--- config.mk ---
export PLATFORM = ihp-sg13g2
export DESIGN_NAME = tx_burst_gen
export DESIGN_NICKNAME = d
export VERILOG_FILES = /design/src/rtl/tx_pkg.sv /design/src/rtl/sync_edge.sv /design/src/rtl/tx_burst_gen.sv
export SDC_FILE = /design/constraint.sdc
export NUM_CORES = 1
export LEC_CHECK = 0
export BUFFER_PORTS_ARGS = -buffer_cell sg13g2_buf_2
export CAP_MARGIN = 20
export CELL_PAD_IN_SITES_DETAIL_PLACEMENT = 1
export CELL_PAD_IN_SITES_GLOBAL_PLACEMENT = 1
export CORE_MARGIN = 18
export CORE_UTILIZATION = 47
export DETAILED_ROUTE_END_ITERATION = 16
export PLACE_DENSITY = 0.79
export SYNTH_ARGS = -nofsm -noshare
export SYNTH_HDL_FRONTEND = slang
export SYNTH_SLANG_ARGS = --single-unit
--- constraint.sdc ---
create_clock -name clk -period 1.9 [get_ports clk]
set_clock_uncertainty 0.15 [all_clocks]
set_input_delay 0.57 -clock clk [delete_from_list [all_inputs] [get_ports clk]]
set_output_delay 0.57 -clock clk [all_outputs]
set_load 0.05 [all_outputs]
--- src/rtl/tx_pkg.sv ---
// Shared types and default sizes for the DAC transmit burst path.
package tx_pkg;

  localparam int TX_DATA_W    = 12;
  localparam int TX_CNT_W     = 16;
  localparam int TX_DONE_HOLD = 3;

  typedef enum logic [2:0] {
    IDLE    = 3'd0,
    ARM     = 3'd1,
    HIGH    = 3'd2,
    LOW     = 3'd3,
    DONE    = 3'd4,
    RELEASE = 3'd5
  } tx_state_t;

endpackage

--- src/rtl/sync_edge.sv ---
// Multi-flop level synchronizer with registered rising/falling edge detect.
module sync_edge #(
  parameter int SYNC_STAGES = 2
) (
  input  logic clk,
  input  logic reset_n,
  input  logic d,
  output logic q,
  output logic rise,
  output logic fall
);

  logic [SYNC_STAGES-1:0] sync_ff;
  logic                   q_d;

  always_ff @(posedge clk or negedge reset_n) begin
    if (!reset_n) begin
      sync_ff <= '0;
      q_d     <= 1'b0;
    end else begin
      sync_ff <= {sync_ff[SYNC_STAGES-2:0], d};
      q_d     <= sync_ff[SYNC_STAGES-1];
    end
  end

  assign q    = sync_ff[SYNC_STAGES-1];
  assign rise = q & ~q_d;
  assign fall = ~q & q_d;

endmodule

--- src/rtl/tx_burst_gen.sv ---
// Square-wave DAC burst generator: synchronized start, shadowed config,
// HIGH/LOW phase counting and a stretched completion pulse.
module tx_burst_gen
  import tx_pkg::*;
#(
  parameter int DATA_W      = TX_DATA_W,
  parameter int CNT_W       = TX_CNT_W,
  parameter int SYNC_STAGES = 2,
  parameter int DONE_HOLD   = TX_DONE_HOLD
) (
  input  logic              clk,
  input  logic              reset_n,
  input  logic              tx_en,
  input  logic [CNT_W-1:0]  cfg_half_period,
  input  logic [CNT_W-1:0]  cfg_num_pulses,
  input  logic [DATA_W-1:0] cfg_high_code,
  input  logic [DATA_W-1:0] cfg_low_code,
  input  logic [DATA_W-1:0] cfg_idle_code,
  input  logic              cfg_q_enable,
  output logic [DATA_W-1:0] data_i,
  output logic [DATA_W-1:0] data_q,
  output logic              tx_active,
  output logic              tx_done,
  output logic              err_cfg
);

  localparam int DONE_W = (DONE_HOLD > 1) ? $clog2(DONE_HOLD) : 1;

  tx_state_t         state, next_state;
  logic              tx_en_s, tx_en_rise, tx_en_fall;
  logic [CNT_W-1:0]  sh_half, sh_num, half_m1;
  logic [DATA_W-1:0] sh_high, sh_low, sh_idle;
  logic              sh_q_en;
  logic [CNT_W-1:0]  phase_cnt, pulse_cnt;
  logic [DONE_W-1:0] done_cnt;
  logic [DATA_W-1:0] idle_code, data_i_n, data_q_n;

  sync_edge #(.SYNC_STAGES(SYNC_STAGES)) u_sync_en (
    .clk     (clk),
    .reset_n (reset_n),
    .d       (tx_en),
    .q       (tx_en_s),
    .rise    (tx_en_rise),
    .fall    (tx_en_fall)
  );

  assign half_m1 = (sh_half == '0) ? '0 : sh_half - CNT_W'(1);

  always_comb begin
    next_state = state;
    case (state)
      IDLE:    if (tx_en_rise) next_state = ARM;
      ARM: begin
        if (tx_en_fall)          next_state = IDLE;
        else if (sh_num == '0)   next_state = DONE;
        else                     next_state = HIGH;
      end
      HIGH: begin
        if (tx_en_fall)          next_state = IDLE;
        else if (phase_cnt == '0) next_state = LOW;
      end
      LOW: begin
        if (tx_en_fall)          next_state = IDLE;
        else if (phase_cnt == '0)
          next_state = (pulse_cnt == CNT_W'(1)) ? DONE : HIGH;
      end
      DONE:    if (done_cnt == '0) next_state = tx_en_s ? RELEASE : IDLE;
      RELEASE: if (!tx_en_s) next_state = IDLE;
      default: next_state = IDLE;
    endcase
  end

  // Shadows are not yet loaded while in IDLE, so idle output follows the live input there.
  always_comb begin
    idle_code = (state == IDLE) ? cfg_idle_code : sh_idle;
    data_i_n  = idle_code;
    data_q_n  = idle_code;
    case (next_state)
      HIGH: begin
        data_i_n = sh_high;
        data_q_n = sh_q_en ? sh_low : sh_idle;
      end
      LOW: begin
        data_i_n = sh_low;
        data_q_n = sh_q_en ? sh_high : sh_idle;
      end
      default: ;
    endcase
  end

  always_ff @(posedge clk or negedge reset_n) begin
    if (!reset_n) begin
      state     <= IDLE;
      data_i    <= '0;
      data_q    <= '0;
      tx_active <= 1'b0;
      tx_done   <= 1'b0;
      err_cfg   <= 1'b0;
    end else begin
      state     <= next_state;
      data_i    <= data_i_n;
      data_q    <= data_q_n;
      tx_active <= (next_state == HIGH) || (next_state == LOW);
      tx_done   <= (next_state == DONE);
      err_cfg   <= (state == IDLE) && (next_state == ARM) && (cfg_num_pulses == '0);
    end
  end

  always_ff @(posedge clk or negedge reset_n) begin
    if (!reset_n) begin
      sh_half <= '0;
      sh_num  <= '0;
      sh_high <= '0;
      sh_low  <= '0;
      sh_idle <= '0;
      sh_q_en <= 1'b0;
    end else if (state == IDLE && tx_en_rise) begin
      sh_half <= cfg_half_period;
      sh_num  <= cfg_num_pulses;
      sh_high <= cfg_high_code;
      sh_low  <= cfg_low_code;
      sh_idle <= cfg_idle_code;
      sh_q_en <= cfg_q_enable;
    end
  end

  always_ff @(posedge clk or negedge reset_n) begin
    if (!reset_n) begin
      phase_cnt <= '0;
      pulse_cnt <= '0;
      done_cnt  <= '0;
    end else begin
      case (state)
        ARM: begin
          phase_cnt <= half_m1;
          pulse_cnt <= sh_num;
        end
        HIGH: phase_cnt <= (phase_cnt == '0) ? half_m1 : phase_cnt - CNT_W'(1);
        LOW: begin
          if (phase_cnt == '0) begin
            phase_cnt <= half_m1;
            pulse_cnt <= pulse_cnt - CNT_W'(1);
          end else begin
            phase_cnt <= phase_cnt - CNT_W'(1);
          end
        end
        default: ;
      endcase
      done_cnt <= (state == DONE) ? done_cnt - DONE_W'(1) : DONE_W'(DONE_HOLD - 1);
    end
  end

endmodule

Word-level counts from Yosys, hierarchy flattened
Cells that the tools add are included.
Word-level totals
  register bits: 136
  bits of input ports: 72
  output and inout bits: 27
  logic and storage cells: 73
Operators by class
  add/sub/neg operators: 4
  eq/ne operators: 11
  multiplexer cells: 23
  bitwise gates (word level): 4
  reductions and logical operators: 14
Operators with widths (number)
  16-bit logical NOT: 4
  16-bit one-hot mux with 2 select lines: 2
  16-bit 2-to-1 mux: 3
  12-bit one-hot mux with 2 select lines: 2
  16-bit by 1-bit subtractor with 16-bit output, second input constant: 3
  12-bit 2-to-1 mux: 3
  3-bit 2-to-1 mux: 11
  3-bit one-hot mux with 6 select lines: 1
  16-bit by 1-bit == test with 1-bit output, second input constant: 1
  3-bit by 2-bit == test with 1-bit output, second input constant: 4
  3-bit == test, second input constant: 3
  3-bit by 1-bit == test with 1-bit output, second input constant: 2
  2-bit nonzero test: 2
  1-bit logical AND: 3
  3-bit logical NOT: 1
  1-bit AND: 2
  2-bit logical NOT: 1
  2-bit 2-to-1 mux: 1
  2-bit != test, second input constant: 1
  1-bit NOT: 2
  2-bit AND reduction: 1
  2-bit OR reduction: 1
  2-bit by 1-bit subtractor with 2-bit output, second input constant: 1
  1-bit logical OR: 1

Longest topological paths before layout
Gate-level depths: netlist of the first run.
  depth after elaboration: 8
  depth in mapped cells: 10
  depth with buffers taken out: 6

By module
From an unflattened synthesis of the first run, not the netlist that was laid out.
Second synthesis, totals
  cell total of the unflattened synthesis: 664
  area total of the unflattened synthesis: 12446.2 sq um
Modules (own cells, without submodules)
  tx_burst_gen: times used 1, cells each 659, area an instance 12281.1 sq um, sequential area each 6466.5 sq um
  sync_edge: times used 1, cells each 5, area an instance 165.1 sq um, sequential area each 147.0 sq um

Worst setup path before layout of the first run
OpenSTA, ideal clock, no wires.
  path type: register to register
  from: reg phase_cnt[0]
  to: reg data_i[10]
  setup time: 125 ps
  data arrival time: 1316 ps
  data required time: 1625 ps
  path slack: 309 ps
  cell stages (with the launch flop): 11
  path buffers: 4
  period minus slack after synthesis: 1591 ps
  cell sequence: dfrbpq_1 > buf_8 > nor4_2 > and3_1 > buf_8 > and2_1 > mux2_1 > buf_2 > buf_2 > a221oi_1 > o21ai_1
On the way
  longest elaborated chain between the ends: 6
  elaborated cells on any way between the ends: 9
  classes of those cells: eq/ne (2); mux (6); reduce/logical (1)
RTL lines
  start: declaration: RTL line tx_burst_gen.sv:34  | logic [CNT_W-1:0] phase_cnt, pulse_cnt;
  start signal: assignment: RTL line tx_burst_gen.sv:135  | phase_cnt <= half_m1;
  start signal: assignment: RTL line tx_burst_gen.sv:138  | HIGH: phase_cnt <= (phase_cnt == '0) ? half_m1 : phase_cnt - CNT_W'(1);
  start signal: assignment: RTL line tx_burst_gen.sv:141  | phase_cnt <= half_m1;
  16-bit logical NOT (*): RTL line tx_burst_gen.sv:60, tx_burst_gen.sv:64
  3-bit 2-to-1 mux, on equally long branches: RTL line tx_burst_gen.sv:64, tx_burst_gen.sv:60
  3-bit 2-to-1 mux, on equally long branches: RTL line tx_burst_gen.sv:63, tx_burst_gen.sv:59
  3-bit one-hot mux with 6 select lines (*): RTL line tx_burst_gen.sv:51  | case (state)
  3-bit by 2-bit == test with 1-bit output: RTL line tx_burst_gen.sv:78  | case (next_state)
  12-bit one-hot mux with 2 select lines (*): RTL line tx_burst_gen.sv:78
  via data_i_n[10]: RTL line tx_burst_gen.sv:36  | logic [DATA_W-1:0] idle_code, data_i_n, data_q_n;
  end signal: assignment: RTL line tx_burst_gen.sv:101  | data_i <= data_i_n;
  end: declaration: RTL line tx_burst_gen.sv:20  | output logic [DATA_W-1:0] data_i,
The timed path passes the listed nets; every way through them passes the cells marked *.
A chain may end at the register's enable or synchronous reset.

Final worst setup path of the first run
  from: reg pulse_cnt[5]
  to: reg data_q[2]
On the way
  longest elaborated chain between the ends: 7
  elaborated cells on any way between the ends: 8
  classes of those cells: eq/ne (3); mux (5)
RTL lines
  start: declaration: RTL line tx_burst_gen.sv:34
  start signal: assignment: RTL line tx_burst_gen.sv:136  | pulse_cnt <= sh_num;
  start signal: assignment: RTL line tx_burst_gen.sv:142  | pulse_cnt <= pulse_cnt - CNT_W'(1);
  16-bit by 1-bit == test with 1-bit output (*): RTL line tx_burst_gen.sv:65  | next_state = (pulse_cnt == CNT_W'(1)) ? DONE : HIGH;
  3-bit 2-to-1 mux (*): RTL line tx_burst_gen.sv:65
  3-bit 2-to-1 mux (*): RTL line tx_burst_gen.sv:64  | else if (phase_cnt == '0)
  3-bit 2-to-1 mux (*): RTL line tx_burst_gen.sv:63  | if (tx_en_fall) next_state = IDLE;
  3-bit one-hot mux with 6 select lines (*): RTL line tx_burst_gen.sv:51
  3-bit by 2-bit == test with 1-bit output: RTL line tx_burst_gen.sv:78
  12-bit one-hot mux with 2 select lines (*): RTL line tx_burst_gen.sv:78
  via data_q_n[2]: RTL line tx_burst_gen.sv:36
  end signal: assignment: RTL line tx_burst_gen.sv:102  | data_q <= data_q_n;
  end: declaration: RTL line tx_burst_gen.sv:21  | output logic [DATA_W-1:0] data_q,
Marks and branches as above.

==> flow_metrics.tcl, run 1 <==
set metrics [dict create \
    status "complete, but fails checks" \
    violations "fanout limit" \
    cp_max_fo 8 \
    diodes 0 \
    n_fill_cell 1609 \
    hold_viol_final 0 \
    numCtsBuffers 49 \
    grtUsagemetal2 0.247 \
    postCtsSetupRepairBufs 0 \
    nets 919 \
    clk_pin_slew_ps 20 \
    rsz0062_at_grt "no" \
    syn_nets 729 \
    cts.hold.buffers_added 0 \
    final_area_um2 15000 \
    cts_tree "done" \
    rows 42 \
    min_period_ps 1770 \
    io_pins 99 \
    die_y_um 198 \
    finalMaxSlewViolations 0 \
    place.gp.congestion 0.496 \
    grt.total_usage 0.0939 \
    synth.avg_cell_area_um2 18.8 \
    wire_per_inst_um 32.2 \
    synth_cell_types 31 \
    cts-root-buf "buf_8" \
    io_buffer_count 98 \
    p_leak_nw 685 \
    drc 0 \
    power_density_nw_per_um2 898 \
    finalWirelength_um 27400 \
    dr.pass1.iters 5 \
    ctsResizeCount 0 \
    max_cap_violations 0 \
    synth_flop_cell "dfrbpq_1" \
    grt_pass1_vias 6131 \
    drtIter0Drc 338 \
    grt_busiest_layer "Metal2" \
    drive_above_1_share 0.202 \
    grt-ovfl-total 0 \
    start_util 0.482 \
    yosys_warnings 1 \
    cp-start-kind "flip-flop" \
    fmax_ghz 0.565 \
    dieWidth_um 198 \
    path_class "flip-flop to flip-flop" \
    synth_top_area_frac 0.536 \
    cts.sinks 135 \
    gr-usage-metal4 0.00159 \
    postSynthCellCount 657 \
    vias 5805 \
    dieArea_um2 39200 \
    whs_ps 46.2 \
    core_area_um2 25600 \
    arrival_ps 1850 \
    pre_cts_slack_ps 94.0 \
    finalCritPeriodShare 0.932 \
    synth_seq_cells 135 \
    ir_worst_vdd_mv 6.90 \
    place_area_um2 13500 \
    total_power_mw 13.5 \
    seq_area_frac_synth 0.536 \
    num_tap_cells 0 \
    worstSkewPairLatency_ps 370 \
    via_per_inst 6.81 \
    worst_slew_pin_slew_ps 348 \
    netlist_area_um2 12300 \
    setup_violations 0 \
    grt_start_max_net_pins 17 \
    grt_util_metal3 0.139 \
    syn_to_final_growth_pct 21.7 \
    drv_fanout 1 \
    clock_path_buffers 3 \
    htreeDepth 5 \
    final.setup.tns_ps 0 \
    dp_hpwl_um 20300 \
    grt_pass1_wl_um 42800 \
    end_kind "flip-flop" \
    ant_nets 0 \
    finalWorstSetupSlack_ps 129 \
    max-slew-margin-rel 0.861 \
    required_ps 1980 \
    antenna_found_initial 0 \
    hp-class "flip-flop to flip-flop" \
    post-synth-top-area-cell "dfrbpq_1" \
    synthTopCellsByArea "dfrbpq_1 (54%), mux2_1 (12%), o21ai_1 (5.7%)" \
]
per-layer routing:
metal,up-vias,part of all wire,wire [µm]
Metal1,2898,-,-
Metal2,2773,0.56,15300
Metal3,134,0.41,11300
Metal4,0,0.030,834
Metal5,-,0,0
worst max-delay path: stages, from the launching register on:
cell and delay [ps]:
dfrbpq_1 200, nor4_1 290, nand4_1 260, a221oi_1 240
buf_2 160, buf_2 150, a221oi_1 110, o21ai_1 70
final cells by class:
cell class                      instances  area (µm²)  area share
Clock buffer                           49        1500       0.100
Clock inverter                          7        38.1     0.00254
Inverter                               29         158      0.0105
Multi-Input combinational cell        450        5160       0.344
Sequential cell                       135        6610       0.441
Timing Repair Buffer                  182        1540       0.103
state kept, by name (all words and copies together), names as in the netlist, 2 cells and up:
register           flops
sh_idle               12
sh_num                16
pulse_cnt             16
done_cnt               2
phase_cnt             16
sh_high               12
sh_half               16
sh_low                12
state                  3
u_sync_en.sync_ff      2
data_q                12
data_i                12
cell families (layout without fill, tap and decap cells):
kind of cell	count (synthesis)	count (layout)	share of synthesized area
multiplexers	82	82	0.121
AO/OA/AOI/OAI	178	178	0.151
buffers and inverters	72	267	0.0464
flip-flops	135	135	0.536
AND/OR/NAND/NOR	181	181	0.135
XOR/XNOR	9	9	0.0106
worst paths after layout:
| kind | startpoint | endpoint | slack [ps] | cells after the start |
|---|---|---|---|---|
| worst max-delay path | pulse_cnt[5] | data_q[2] | 130 | 7 |
| worst min-delay path | u_sync_en.sync_ff[0] | u_sync_en.sync_ff[1] | 50 | 0 |
| worst max register to register | pulse_cnt[5] | data_q[2] | 130 | 7 |
| worst min register to register | u_sync_en.sync_ff[0] | u_sync_en.sync_ff[1] | 50 | 0 |
| max in group asynchronous | reset_n | sh_idle[0] | 760 | 3 |
| min in group asynchronous | reset_n | phase_cnt[7] | 440 | 2 |
cell usage in the layout, fill, tap and decap left out, types with 19 or more instances in the layout:
master,Yosys,final
and2_1,19,19
inv_1,29,36
dfrbpq_1,135,135
nor2_1,40,40
a22oi_1,19,19
buf_2,12,111
buf_8,4,34
buf_1,25,70
a21oi_1,37,37
a221oi_1,28,28
mux2_1,82,81
o21ai_1,78,78
nand2_1,27,27
power breakdown:
group,internal (mW),switching [mW],total [mW]
Combinational,1.49,2.00,3.50
Clock,2.50,1.05,3.55
Sequential,5.68,0.751,6.43
Total,9.68,3.80,13.5
stage by stage:
stage / instances / util
after floorplan: 657 / -
after global placement: 796 / 0.525
after detailed placement: 796 / 0.525
after CTS: 852 / 0.586
after global routing: 852 / 0.586
final: 852 / 0.586
synth_stat cells (2+ instances only):
cell type,n
nor4_2,5
nand2b_1,7
xnor2_1,4
inv_1,29
nand3b_1,2
buf_4,2
and2_1,19
buf_8,4
or3_1,2
nor4_1,18
nor2_1,40
nor2b_1,16
a21oi_1,37
nor3_1,18
a221oi_1,28
buf_1,25
buf_2,12
mux2_1,82
nor3_2,2
nand3_1,12
or2_1,6
dfrbpq_1,135
xor2_1,5
nand4_1,5
nand2_1,27
a21o_1,15
o21ai_1,78
a22oi_1,19
No activity file was read; power rests on OpenSTA's default activity.
==> inputs of run 2 (changes only) <==
--- a/config.mk
+++ b/config.mk
@@ -10,9 +10,10 @@
 export CELL_PAD_IN_SITES_DETAIL_PLACEMENT = 1
 export CELL_PAD_IN_SITES_GLOBAL_PLACEMENT = 1
 export CORE_MARGIN = 18
-export CORE_UTILIZATION = 47
+export CORE_UTILIZATION = 52
+export CTS_BUF_LIST = sg13g2_buf_4
 export DETAILED_ROUTE_END_ITERATION = 16
-export PLACE_DENSITY = 0.79
+export PLACE_DENSITY = 0.86
 export SYNTH_ARGS = -nofsm -noshare
 export SYNTH_HDL_FRONTEND = slang
 export SYNTH_SLANG_ARGS = --single-unit
==> constraint.sdc (replaced) <==
create_clock -name clk -period 2.2 [get_ports clk]
set_clock_uncertainty 0.15 [all_clocks]
set_input_delay 0.66 -clock clk [delete_from_list [all_inputs] [get_ports clk]]
set_output_delay 0.66 -clock clk [all_outputs]
set_load 0.05 [all_outputs]
==> run 2 against run 1 <==
Net effect: the run still ends with fanout limit unresolved; worst hold slack improved by 15 ps; via count increased by 1.6%; cell area decreased by 5.6%; critical path depth unchanged; maximum frequency decreased by 12%; critical path type unchanged; critical endpoint is now data_i[10]; largest cell class unchanged; highest routed layer unchanged.
==> flow_metrics.tcl, run 2 (same netlist as run 1, synthesis figures left out) <==
set metrics [dict create \
    status "complete, but fails checks" \
    violations "fanout limit" \
    path_class "flip-flop to flip-flop" \
    ant_nets 0 \
    layout_commonest_cell "dfrbpq_1" \
    worstRegToRegCells 7 \
    postCtsSetupRepairBufs 0 \
    crit_buf_inv 2 \
    n_fill_cell 1497 \
    max_cap_violations 0 \
    cts-root-buf "buf_4" \
    grt_pass1_vias 6214 \
    end_kind "flip-flop" \
    worstSkewPairLatency_ps 390 \
    dieArea_um2 36100 \
    cp_slowest_cell "nand4_1" \
    drc 0 \
    io_pins 99 \
    finalMaxSlewViolations 0 \
    die_y_um 190 \
    final_util 0.610 \
    hp-class "flip-flop to flip-flop" \
    grt_pass1_wl_um 43000 \
    rsz0062_at_grt "no" \
    finalCritPeriodShare 0.914 \
    cts.sinks 135 \
    io_buffer_count 98 \
    worst_slew_pin_slew_ps 410 \
    multi_input_area_um2 5140 \
    cp_max_fo 8 \
    finalWorstSetupSlack_ps 189 \
    ff_latch_area_um2 6610 \
    arrival_ps 2110 \
    place.gp.congestion 0.504 \
    grt.total_usage 0.102 \
    cpPeakStageDelay_ps 310 \
    core_area_um2 23200 \
    worst-path-stages 7 \
    worstHoldPathCells 0 \
    setup_violations 0 \
    antenna_found_initial 0 \
    fmax_ghz 0.497 \
    total_power_mw 10.0 \
    wire_per_inst_um 32.0 \
    drtIter0Drc 428 \
    clock_path_buffers 3 \
    cp-start-kind "flip-flop" \
    numCtsBuffers 49 \
    place_inst 796 \
    min_period_ps 2010 \
    rows 40 \
    cts_tree "done" \
    dieWidth_um 190 \
    power_density_nw_per_um2 707 \
    drt-metal2-wl_um 15200 \
    hold_viol_final 0 \
    final_cells 852 \
    ir_worst_vdd_mv 22.3 \
    grt-ovfl-total 0 \
    layout_common_cells "dfrbpq_1 (135), buf_2 (100), mux2_1 (82), buf_1 (82), o21ai_1 (78)" \
    final_area_um2 14200 \
    syn_to_final_growth_pct 14.9 \
    cp_top_family "simple AND/OR/NAND/NOR gates" \
    pre_cts_slack_ps 243 \
    crit_chain "nor4_1, nand4_1, a221oi_1, buf_1, buf_1, a221oi_1, o21ai_1" \
    start_util 0.531 \
    max-slew-margin-rel 0.836 \
    dp_hpwl_um 20700 \
    via_per_inst 6.92 \
    dr.pass1.iters 4 \
    vias 5900 \
    p_leak_nw 556 \
    cts.hold.buffers_added 0 \
    drv_fanout 1 \
    htreeDepth 5 \
    wl_metal3_um 10800 \
    required_ps 2300 \
    num_tap_cells 0 \
    diodes 0 \
    place_area_um2 13400 \
    grt_start_max_net_pins 17 \
    whs_ps 61.5 \
    nets 919 \
    drive_above_1_share 0.184 \
    final.setup.tns_ps 0 \
    finalWirelength_um 27200 \
    dr_wl_metal4_um 1230 \
    ctsResizeCount 0 \
    clk_pin_slew_ps 40 \
]
==> run 2: cell count changes in the layout (fill, tap and decap cells not counted) <==
cell | before | now
buf_4 | 0 | 49
buf_8 | 34 | 0
buf_16 | 16 | 0
buf_1 | 70 | 82
buf_2 | 111 | 100
and3_1 | 0 | 1
and3_2 | 1 | 0
mux2_1 | 81 | 82
mux2_2 | 1 | 0
nor4_1 | 17 | 18
nor4_2 | 6 | 5
==> run 2: worst paths after layout <==
check,from,endpoint,slack [ps]
min in group asynchronous,reset_n,sh_high[8],560
hold reg to reg,u_sync_en.sync_ff[0],u_sync_en.sync_ff[1],60
max in group asynchronous,reset_n,data_q[0],1000
setup reg to reg,pulse_cnt[5],data_i[10],190
hold / removal,u_sync_en.sync_ff[0],u_sync_en.sync_ff[1],60
setup / recovery,pulse_cnt[5],data_i[10],190
==> run 2: layer usage <==
layer,vias up,part of all wire,global-route usage
Metal1,2886,-,-
Metal3,188,0.40,0.143
Metal4,0,0.045,0.00496
Metal5,-,0,0
Metal2,2826,0.56,0.276
==> run 2: area by class of cell <==
cell class                      instances  area share
Sequential cell                       135       0.467
Multi-Input combinational cell        450       0.363
Timing Repair Buffer                  182       0.106
Clock buffer                           49      0.0502
Inverter                               29      0.0111
Clock inverter                          7     0.00269
==> run 2: where the power goes <==
| part | switching [mW] | total (mW) | internal (mW) |
|---|---|---|---|
| logic | 1.73 | 3.00 | 1.27 |
| registers | 0.633 | 5.53 | 4.90 |
| clock network | 0.657 | 1.48 | 0.821 |
| total | 3.02 | 10.0 | 6.99 |
==> inputs of run 3 (changes only) <==
--- a/config.mk
+++ b/config.mk
@@ -5,15 +5,15 @@
 export SDC_FILE = /design/constraint.sdc
 export NUM_CORES = 1
 export LEC_CHECK = 0
-export BUFFER_PORTS_ARGS = -buffer_cell sg13g2_buf_2
 export CAP_MARGIN = 20
 export CELL_PAD_IN_SITES_DETAIL_PLACEMENT = 1
 export CELL_PAD_IN_SITES_GLOBAL_PLACEMENT = 1
 export CORE_MARGIN = 18
-export CORE_UTILIZATION = 52
+export CORE_UTILIZATION = 30
 export CTS_BUF_LIST = sg13g2_buf_4
 export DETAILED_ROUTE_END_ITERATION = 16
-export PLACE_DENSITY = 0.86
+export DONT_BUFFER_PORTS = 1
+export PLACE_DENSITY = 0.49
 export SYNTH_ARGS = -nofsm -noshare
 export SYNTH_HDL_FRONTEND = slang
 export SYNTH_SLANG_ARGS = --single-unit
==> run 3 against run 2 <==
Net effect: the flow still finishes with violations (fanout limit); die area is 58% higher; first-iteration DRC count is 50% lower; final cell count is 15% lower; register-to-register slack better by 120 ps; worst hold slack worse by 11 ps; highest routed layer unchanged.
==> flow_metrics.tcl, run 3 (same netlist as run 1, synthesis figures left out) <==
set metrics [dict create \
    status "complete, but fails checks" \
    violations "fanout limit" \
    cp_max_fo 8 \
    crit_buf_inv 2 \
    grt_start_max_net_pins 136 \
    worst_slew_pin_slew_ps 406 \
    hp-class "flip-flop to flip-flop" \
    drive_above_1_share 0.0800 \
    wire_per_inst_um 36.3 \
    core_area_um2 40500 \
    p_sw_mw 2.90 \
    worstSkewPairLatency_ps 390 \
    grt_pass1_vias 5827 \
    p_leak_nw 1720 \
    drt-metal2-wl_um 14100 \
    drc 0 \
    path_class "flip-flop to flip-flop" \
    drv_fanout 1 \
    grt_pass1_wl_um 41200 \
    finalMaxSlewViolations 0 \
    finalWirelength_um 26300 \
    swShare 0.298 \
    n_fill_cell 2795 \
    cp_slowest_cell "and3_1" \
    syn_to_final_growth_pct 5.98 \
    grt.total_usage 0.0619 \
    numCtsBuffers 49 \
    finalCritPeriodShare 0.861 \
    wl_metal3_um 12100 \
    max_cap_violations 0 \
    cts_tree "done" \
    layout_common_cells "dfrbpq_1 (135), mux2_1 (82), o21ai_1 (78), buf_1 (54), buf_4 (49)" \
    ctsResizeCount 0 \
    cts-root-buf "buf_4" \
    cp_top_family "simple AND/OR/NAND/NOR gates" \
    fmax_ghz 0.528 \
    htreeDepth 5 \
    dr.pass1.iters 4 \
    cts.sinks 135 \
    cpPeakStageDelay_ps 260 \
    grt-ovfl-total 0 \
    vias 5159 \
    hold_viol_final 0 \
    place.gp.congestion 0.507 \
    pre_cts_slack_ps 251 \
    intPower_mw 6.83 \
    min_period_ps 1890 \
    nets 792 \
    io_buffer_count 0 \
    rows 53 \
    required_ps 2300 \
    highest_layer "Metal4" \
    layout_commonest_cell "dfrbpq_1" \
    die_y_um 239 \
    setup_violations 0 \
    dp_hpwl_um 19100 \
    pwr-share-seq 0.607 \
    clock_path_buffers 3 \
    power_density_nw_per_um2 745 \
    dieArea_um2 57000 \
    postCtsSetupRepairBufs 0 \
    dr_wl_metal4_um 195 \
    end_kind "flip-flop" \
    arrival_ps 1990 \
    crit_chain "nor4_2, and3_1, nand3_1, a221oi_1, buf_1, buf_1, a221oi_1, o21ai_1" \
    rsz0062_at_grt "no" \
    antenna_found_initial 0 \
    cts.hold.buffers_added 0 \
    num_tap_cells 0 \
    via_per_inst 7.12 \
    cp-start-kind "flip-flop" \
    diodes 0 \
    final.setup.tns_ps 0 \
    combPwrFrac 0.238 \
    clkPwrFrac 0.155 \
    ir_worst_vdd_mv 7.79 \
    drtIter0Drc 216 \
    ant_nets 0 \
    clk_pin_slew_ps 40 \
    finalWorstSetupSlack_ps 306 \
    start_util 0.305 \
    io_pins 99 \
    max-slew-margin-rel 0.838 \
    dieWidth_um 239 \
]
## run 3: cell count changes in the layout (fill, tap and decap cells not counted)
cell	change
buf_1	-28
buf_2	-99
## run 3: cell type report
| type | count | area (µm²) | share of cell area |
|---|---|---|---|
| multi-input combinational | 450 | 5140 | 0.394 |
| clock inverter | 7 | 38.1 | 0.00292 |
| sequential | 135 | 6610 | 0.506 |
| clock buffer | 49 | 711 | 0.0544 |
| inverter | 29 | 158 | 0.0121 |
| timing repair buffer | 55 | 401 | 0.0307 |
## run 3: final timing paths
kind                       slack, ps                   end            startpoint  cells after the start
hold / removal                    50  u_sync_en.sync_ff[1]  u_sync_en.sync_ff[0]                      0
setup / recovery                 310             data_q[1]          phase_cnt[0]                      8
setup reg to reg                 310             data_q[1]          phase_cnt[0]                      8
hold reg to reg                   50  u_sync_en.sync_ff[1]  u_sync_en.sync_ff[0]                      0
max in group asynchronous       1570          pulse_cnt[6]               reset_n                      0
min in group asynchronous        240             sh_low[5]               reset_n                      0
## run 3: power groups by stage
stage                     combinational [mW]  sequential (mW)  clock [mW]
after CTS                               2.33             5.94        1.55
final                                   2.32             5.91        1.51
after floorplan                         1.92             5.66           0
after global placement                  2.24             5.95           0
after global routing                    2.60             6.04        1.68
after detailed placement                2.32             5.96           0
## run 3: through the flow
step | area [µm²] | hold slack [ps] | total power [mW] | utilization | std cells
3_5_place_dp | 12300 | 42.2 | 8.28 | 0.304 | 669
4_1_cts | 13100 | 53.8 | 9.82 | 0.323 | 725
5_1_grt | 13100 | 57.2 | 10.3 | 0.323 | 725
3_3_place_gp | 12300 | 40.5 | 8.19 | 0.304 | 669
2_1_floorplan | 12300 | 33.6 | 7.59 | - | 657
6_report | 13100 | 50.6 | 9.74 | 0.323 | 725
## run 3: per-layer routing
metal / GRT usage / vias up
Metal5: 0 / -
Metal4: 0.000455 / 0
Metal3: 0.101 / 51
Metal2: 0.152 / 2489
Metal1: - / 2619
## run 3: worst reg2reg max path: cells and delay by family, from the launching register on
kind,cells,stage delay [ps]
AOI/OAI and AO/OA,3,380
DFF,1,230
buffers and inverters,2,390
and+or+nand+nor,3,600
